`config.mk`:
```
export PLATFORM = asap7
export DESIGN_NAME = playback_sequencer
export DESIGN_NICKNAME = d
export VERILOG_FILES = /design/src/rtl/playback_sequencer.sv
export SDC_FILE = /design/constraint.sdc
export NUM_CORES = 1
export LEC_CHECK = 0
export BUFFER_PORTS_ARGS = -buffer_cell BUFx2_ASAP7_75t_R
export CORE_ASPECT_RATIO = 1.75
export CORE_MARGIN = 3
export CORE_UTILIZATION = 65
export CORNER = BC
export DETAILED_ROUTE_END_ITERATION = 6
export GPL_ROUTABILITY_DRIVEN = 0
export GPL_TIMING_DRIVEN = 0
export PLACE_DENSITY = 0.88
export SETUP_SLACK_MARGIN = 2.0
export SLEW_MARGIN = 5
export SYNTH_ARGS = -nofsm -noshare
export SYNTH_HDL_FRONTEND = slang
export SYNTH_SLANG_ARGS = --single-unit
```
`constraint.sdc`:
```
# times in ps, capacitances in fF
create_clock -name clk -period 563 [get_ports clk]
set_input_delay 112.6 -clock clk [delete_from_list [all_inputs] [get_ports clk]]
set_output_delay 112.6 -clock clk [all_outputs]
set_load 5 [all_outputs]
```
`src/rtl/playback_sequencer.sv`:
```
// Song playback sequencer: drives the card loader and header parser, gates the SMP/DSP,
// keeps elapsed play time and steps through songs on buttons, song end or load failure.
module playback_sequencer #(
    parameter int TICKS_PER_SEC = 24469000,
    parameter int DEBOUNCE      = 250000,
    parameter int MAX_FAIL      = 3
) (
    input  logic        clk,
    input  logic        resetn,
    input  logic        btn_next,
    input  logic        btn_prev,
    input  logic [15:0] total,
    input  logic [15:0] length,
    output logic        loader_start,
    input  logic        loader_done,
    input  logic        loader_fail,
    output logic        parser_start,
    input  logic        parser_done,
    output logic        spc_reset,
    output logic        spc_ready,
    output logic [15:0] song,
    output logic [5:0]  minute,
    output logic [5:0]  second,
    output logic [15:0] played,
    output logic        halted,
    output logic [2:0]  state_o
);

    typedef enum logic [2:0] {
        S_INIT  = 3'd0,
        S_LOAD  = 3'd1,
        S_PARSE = 3'd2,
        S_PLAY  = 3'd3,
        S_HALT  = 3'd4
    } state_t;

    localparam int PW = (TICKS_PER_SEC > 1) ? $clog2(TICKS_PER_SEC) : 1;
    localparam int DW = (DEBOUNCE > 1) ? $clog2(DEBOUNCE) : 1;
    localparam int FW = $clog2(MAX_FAIL + 1);
    localparam logic [PW-1:0] PRE_MAX = PW'(TICKS_PER_SEC - 1);
    localparam logic [DW-1:0] DB_MAX  = DW'(DEBOUNCE - 1);
    localparam logic [FW-1:0] FAIL_LIMIT = FW'(MAX_FAIL);

    state_t          state_q;
    logic [15:0]     song_q;
    logic [FW-1:0]   fail_cnt_q;
    logic            loader_start_q;
    logic            parser_start_q;
    logic            spc_reset_q;
    logic            spc_ready_q;
    logic            halted_q;

    logic [PW-1:0]   pre_q;
    logic [15:0]     played_q;
    logic [5:0]      minute_q;
    logic [5:0]      second_q;

    // Index 0 is next, index 1 is prev.
    logic [1:0]      btn_raw;
    logic [1:0]      sync1_q;
    logic [1:0]      sync2_q;
    logic [1:0]      level_q;
    logic [1:0]      press_q;
    logic [DW-1:0]   db_cnt_q [2];

    logic [15:0]     song_next_d;
    logic [15:0]     song_prev_d;
    logic [FW-1:0]   fail_inc_d;
    logic            next_acc;
    logic            prev_acc;
    logic            song_end;
    logic            enter_play;

    assign btn_raw = {btn_prev, btn_next};

    // A level change is accepted only after it has held for DEBOUNCE cycles; a press is its 0->1 acceptance.
    always_ff @(posedge clk or negedge resetn) begin
        if (!resetn) begin
            sync1_q <= 2'b00;
            sync2_q <= 2'b00;
            level_q <= 2'b00;
            press_q <= 2'b00;
            for (int i = 0; i < 2; i++) db_cnt_q[i] <= '0;
        end else begin
            sync1_q <= btn_raw;
            sync2_q <= sync1_q;
            for (int i = 0; i < 2; i++) begin
                press_q[i] <= 1'b0;
                if (sync2_q[i] != level_q[i]) begin
                    if (db_cnt_q[i] == DB_MAX) begin
                        level_q[i]  <= sync2_q[i];
                        db_cnt_q[i] <= '0;
                        press_q[i]  <= sync2_q[i];
                    end else begin
                        db_cnt_q[i] <= db_cnt_q[i] + 1'b1;
                    end
                end else begin
                    db_cnt_q[i] <= '0;
                end
            end
        end
    end

    always_comb begin
        song_next_d = 16'd0;
        if (total > 16'd1 && song_q < total - 16'd1) song_next_d = song_q + 16'd1;
    end

    always_comb begin
        song_prev_d = 16'd0;
        if (total > 16'd1) begin
            if (song_q == 16'd0 || song_q > total - 16'd1) song_prev_d = total - 16'd1;
            else song_prev_d = song_q - 16'd1;
        end
    end

    // Presses count only in PLAY once a second has elapsed, so a bounce across a song change is dropped.
    assign next_acc   = press_q[0] && (played_q != 16'd0);
    assign prev_acc   = press_q[1] && (played_q != 16'd0);
    assign song_end   = (length != 16'd0) && (played_q >= length);
    assign fail_inc_d = fail_cnt_q + 1'b1;
    assign enter_play = (state_q == S_PARSE) && parser_done;

    always_ff @(posedge clk or negedge resetn) begin
        if (!resetn) begin
            pre_q    <= '0;
            played_q <= 16'd0;
            minute_q <= 6'd0;
            second_q <= 6'd0;
        end else if (enter_play) begin
            pre_q    <= '0;
            played_q <= 16'd0;
            minute_q <= 6'd0;
            second_q <= 6'd0;
        end else if (state_q == S_PLAY) begin
            if (pre_q == PRE_MAX) begin
                pre_q <= '0;
                if (played_q != 16'hFFFF) played_q <= played_q + 16'd1;
                if (second_q == 6'd59) begin
                    second_q <= 6'd0;
                    minute_q <= minute_q + 6'd1;
                end else begin
                    second_q <= second_q + 6'd1;
                end
            end else begin
                pre_q <= pre_q + 1'b1;
            end
        end
    end

    // Start/done handshake: a start is a one-cycle pulse issued only from the state that then waits
    // for that unit's done/fail pulse, so no start can reach a unit that is still busy.
    always_ff @(posedge clk or negedge resetn) begin
        if (!resetn) begin
            state_q        <= S_INIT;
            song_q         <= 16'd0;
            fail_cnt_q     <= '0;
            loader_start_q <= 1'b0;
            parser_start_q <= 1'b0;
            spc_reset_q    <= 1'b1;
            spc_ready_q    <= 1'b0;
            halted_q       <= 1'b0;
        end else begin
            loader_start_q <= 1'b0;
            parser_start_q <= 1'b0;
            case (state_q)
                S_INIT: begin
                    spc_reset_q    <= 1'b0;
                    spc_ready_q    <= 1'b0;
                    loader_start_q <= 1'b1;
                    state_q        <= S_LOAD;
                end
                S_LOAD: begin
                    if (loader_fail) begin
                        song_q      <= song_next_d;
                        fail_cnt_q  <= fail_inc_d;
                        spc_reset_q <= 1'b1;
                        if (fail_inc_d >= FAIL_LIMIT) begin
                            halted_q <= 1'b1;
                            state_q  <= S_HALT;
                        end else begin
                            state_q  <= S_INIT;
                        end
                    end else if (loader_done) begin
                        parser_start_q <= 1'b1;
                        fail_cnt_q     <= '0;
                        state_q        <= S_PARSE;
                    end
                end
                S_PARSE: begin
                    if (parser_done) begin
                        spc_ready_q <= 1'b1;
                        state_q     <= S_PLAY;
                    end
                end
                S_PLAY: begin
                    if (next_acc || song_end) begin
                        song_q      <= song_next_d;
                        spc_ready_q <= 1'b0;
                        spc_reset_q <= 1'b1;
                        state_q     <= S_INIT;
                    end else if (prev_acc) begin
                        song_q      <= song_prev_d;
                        spc_ready_q <= 1'b0;
                        spc_reset_q <= 1'b1;
                        state_q     <= S_INIT;
                    end
                end
                S_HALT: begin
                    spc_reset_q <= 1'b1;
                    spc_ready_q <= 1'b0;
                    halted_q    <= 1'b1;
                end
                default: state_q <= S_INIT;
            endcase
        end
    end

    assign loader_start = loader_start_q;
    assign parser_start = parser_start_q;
    assign spc_reset    = spc_reset_q;
    assign spc_ready    = spc_ready_q;
    assign song         = song_q;
    assign minute       = minute_q;
    assign second       = second_q;
    assign played       = played_q;
    assign halted       = halted_q;
    assign state_o      = state_q;

endmodule

```
-- Word-level counts from Yosys, hierarchy flattened
Cells that the tools add are included.
- flip-flop bits (word level): 123
- bits of input ports: 39
- muxes and demuxes: 54
- magnitude comparators: 5
- bitwise logic cells: 1
- reductions and logical operators: 32
- add/sub/neg operators: 10
- eq/ne operators: 16
- operators by type and width (operator ; number):
    $mux 16 ; 10
    $mux 25 ; 3
    $mux 18 ; 4
    $mux 6 ; 8
    $add 18x1->18 const B ; 2
    $eq 18x18->1 const B ; 2
    $add 16x1->16 const B ; 2
    $pmux 16 s2 ; 1
    $reduce_bool 16->1 ; 2
    $sub 16x1->16 const B ; 2
    $add 25x1->25 const B ; 1
    $eq 25x25->1 const B ; 1
    $mux 3 ; 6
    $reduce_and 3->1 ; 6
    $ge 16x16->1 ; 1
    $gt 16x1->1 const B ; 1
    $gt 16x16->1 ; 1
    $logic_not 16->1 ; 1
    $lt 16x16->1 ; 1
    $mux 1 ; 16
    $ne 16x16->1 const B ; 1
    $pmux 3 s5 ; 1
    $reduce_bool 2->1 ; 7
    $add 6x1->6 const B ; 2
    23 further kinds ; 36

-- Longest topological paths before layout
- depth after elaboration: 8
- mapped depth: 14
- depth with buffers taken out: 9

-- Worst setup path before layout
OpenSTA, ideal clock, no wires.
- path type: input to register
- start: input port total[0]
- end: register song_q[13] (netlist: song[13])
- required time: 548.3 ps
- stages: 14
- setup slack: 131.5 ps
- arrival: 416.7 ps
- path through: BUFx6f OR4x1 BUFx6f OR4x1 BUFx3 OR5x1 AO32x1 OR5x1 OA211x2 BUFx6f OAI21x1 BUFx6f AO22x1 AO211x2
- cells in the longest elaborated chain, start to end: 8
- elaborated cells on any way between the ends: 13
- classes of those cells: add/sub: 1; order compare: 3; mux: 7; reduce/logical: 2
- ends and longest elaborated chain (element ; RTL line ; source):
    start: declaration ; 12 ; input logic [15:0] total,
    $sub 16x1->16 ; 106, 112 ;
    $gt 16x16->1 ; 112 ; if (song_q == 16'd0 || song_q > total - 16'd1) song_prev_d = total - 16'd1;
    $logic_or 1x1->1 ; 112 ;
    $mux 16 ; 112 ;
    $mux 16 ; 111 ; if (total > 16'd1) begin
    $mux 16 ; 202 ; end else if (prev_acc) begin
    $mux 16 ; 197 ; if (next_acc || song_end) begin
    $pmux 16 s2 (*) ; 166 ; case (state_q)
    end signal: assignment ; 175 ; song_q <= song_next_d;
    end signal: assignment ; 198 ; song_q <= song_next_d;
    end signal: assignment ; 203 ; song_q <= song_prev_d;
    end: declaration ; 45 ; logic [15:0] song_q;
Mark *: on every way between the ends. The rest lies on a longest branch, timed or not. The select of a mux whose other input is x is not followed.
A chain may end at the register's enable or synchronous reset.

-- Worst setup path in the final report
- start: input port total[2]
- end: register song_q[13] (netlist: song[13])
Same word-level chain as after synthesis.

==> metrics.txt <==
share of layout cells above drive strength 1=about a third; number of I/O port buffers=just over 80; Final Core Density=between 70% and 80%; VDD IR max=slightly below 0.005 V; Cell variety after synth=40; most frequent cells in the layout=BUFx2, DFFASRHQNx1, TIEHIx1, INVx1, OR3x1; worst path bufs/invs=5; Max clock buf depth=2; max cap viols=0; crit start category=input port; fillers=between 900 and 1000; Yosys warning total=1; average size of a mapped cell=0.1374 um^2; Max Clock Skew=roughly 5.6 ps; Rows=66; cts repair resizes=0; final setup TNS=0 ps; first-pass GRT wire length=around 4.5 mm; CTS tree=built; post-CTS setup buffers=0; Leak=0.07694 uW; largest net degree at the start of global routing=57; WHS=between 20 and 30 ps; worst hold path stage count=1; M3 Usage GRT=between 20% and 30%; synth-to-layout area growth=17.15%; worst-path cell chain=BUFx2 > OR4x1 > BUFx6f > OR4x1 > BUFx3 > OR5x1 > AO32x1 > OR5x1 > OA211x2 > BUFx6f > OAI21x1 > BUFx6f > AO22x1 > AO211x2; r2r startpoint=played[0]; Seq/Total Area, Yosys=between 30% and 40%; cell taking the most area after synthesis=DFFASRHQNx1; WS Path Type=input port to register; Total Wirelength=approximately 2.9 mm; Max Clock Freq=around 2400 MHz; Synth Cell Area=124.0 um^2; Initial Utilization=67.09%; Yosys reg bits=between 100 and 150; worst skew pair latency=between 60 and 70 ps; crit path max fanout=10; Hold Path Class=register to register; busiest grt layer=M3; most common flop cell mapped by yosys=DFFASRHQNx1; worst path required time=607 ps; dpl hpwl=roughly 2.3 mm; hold buffers post-CTS=0; chip height=around 24 um; commonest non-fill, non-tap cell in the layout=BUFx2; CTS buffer count=17; total grt overflow=0; slowest CP cell=OR5x1; CP arrival=approximately 450 ps; Hold Path Sink=sync2_q[1]; RSZ-0062 raised after global routing=false; ANT cells=0; post-synth top area share=between 30% and 40%; Nets=1167; routed len/inst=2.277 um; Initial DRC Count=around 210; Cells after Synth=around 900; Sink Count=123; M4 usage=3.692%; Die Span X=about 16 um; Tot GR Track Use=8.588%; vias in the first global route=about 8800; # DRC=0; top cells by area, synth=DFFASRHQNx1, XNOR2x2, OR3x1; Slew @ Worst Pin=~110 ps; Root Buffer=BUFx4; Worst Hold Launch=sync1_q[1]; CP dominant cell by count=BUFx6f; CP delay by family, top=simple AND/OR/NAND/NOR gates; final slew viol count=0; Cell Pwr Density=a little under 10000 nW/um^2; Core Region=~180 um^2; capturing point of the worst reg2reg path=played[14]; r2r setup slk=around 190 ps; Slew headroom=~64%; max incr delay on CP=37 ps; Worst-path clk slew=roughly 13 ps; Synth async-reset ratio=100.0%; CP endpoint kind=register; Routed Antenna Nets=0; via count=around 9500; Die ar.=398.9 um^2; IO Pins=between 90 and 100; M2 Usage GRT=14.52%; final setup vio count=0; vias per inst=7.456; cells on worst reg2reg path=10; DRT Pass-1 Iters=4; Final Hold Viols=0; status=finished, final reports clean; period utilisation layout=72.54%; Final min period=between 400 and 500 ps; CTS H-tree depth=4
[cell families (layout without fill, tap and decap cells)]
group / after synthesis / after routing / share of synthesized area, %
buffers and inverters: 137 / 254 / 6.398
xor gates and xnor gates: 57 / 57 / 7.375
AOI/OAI and AO/OA: 196 / 196 / 19.45
DFF: 123 / 123 / 37.61
other: 1 / 123 / 0.03529
adders and majority gates: 3 / 3 / 0.3176
and+or+nand+nor: 385 / 385 / 28.80
[cell usage after synthesis, drive strengths merged, types with 6 or more instances]
library cell,instances
AND4,14
OR5,16
AND2,65
OR2,35
DFFASRHQN,123
AO32,14
AND5,12
OA211,20
NAND2,43
AO221,10
OAI21,26
BUF,52
AO21,41
AND3,62
NOR3,6
OR3,70
INV,85
OA21,26
OR4,20
OA22,9
AO22,16
AOI21,6
XNOR2,41
NOR2,39
XOR2,16
OAI22,7
[worst max-delay path by stage]
stage / start / end / slack, ps / cells after the start
after CTS: total[2] / song[13] / 162 / 14
after detailed placement: total[2] / song[13] / 103 / 14
after global routing: total[2] / song[13] / 156 / 14
final: total[2] / song[13] / 155 / 14
after global placement: total[2] / song[13] / 105 / 14
after floorplan: total[0] / song[13] / 132 / 14
[worst reg2reg max path, delay by kind of cell (launching register included)]
| kind | cells | stage delay, ps |
|---|---|---|
| and+or+nand+nor | 6 | 224 |
| buffers and inverters | 2 | 55 |
| AOI/OAI and AO/OA | 2 | 38 |
| DFF | 1 | 38 |
[power breakdown]
| group | switching, uW | internal (uW) | total [uW] |
|---|---|---|---|
| sequential | 24.8 | 272 | 296 |
| combinational | 413 | 330 | 743 |
| clock | 150 | 233 | 383 |
[layout make-up]
cell class                      instances  area, um^2  area share (%)
Buffer                                 52       4.214           2.902
Clock buffer                           23       4.491           3.092
Clock inverter                          9      0.8748          0.6024
Inverter                               85       3.718           2.560
Multi-Input combinational cell        641       69.36           47.76
Sequential cell                       123       46.63           32.11
Tap cell                              132       3.849           2.651
Tie cell                              123       5.380           3.705
Timing Repair Buffer                   85       6.707           4.618
[registers in the layout (all words and copies together), names as in the netlist, 3 cells and up]
name	cells
minute	6
db_cnt_q	36
state_o	3
played	16
pre_q	25
second	6
song	16
[stage by stage]
stage               cells  instance area, um^2  setup slack, ps  total power (uW)
floorplan            1024                129.3            131.5             914.6
global placement     1239                139.2            104.5              1029
detailed placement   1241                139.9            102.9              1038
CTS                  1273                145.2            162.3              1420
global route         1273                145.2            156.1              1462
finish               1273                145.2            154.6              1422
[per-layer routing]
layer,part of all wire [%],vias to the layer above,wire length (um)
M3,56,643,1634
M4,12,101,340
M6,0,0,0
M5,4.0,2,117
M1,-,3536,-
M2,28,5210,806
M7,0,-,0
Note: power is estimated with default switching activity, not from simulation.
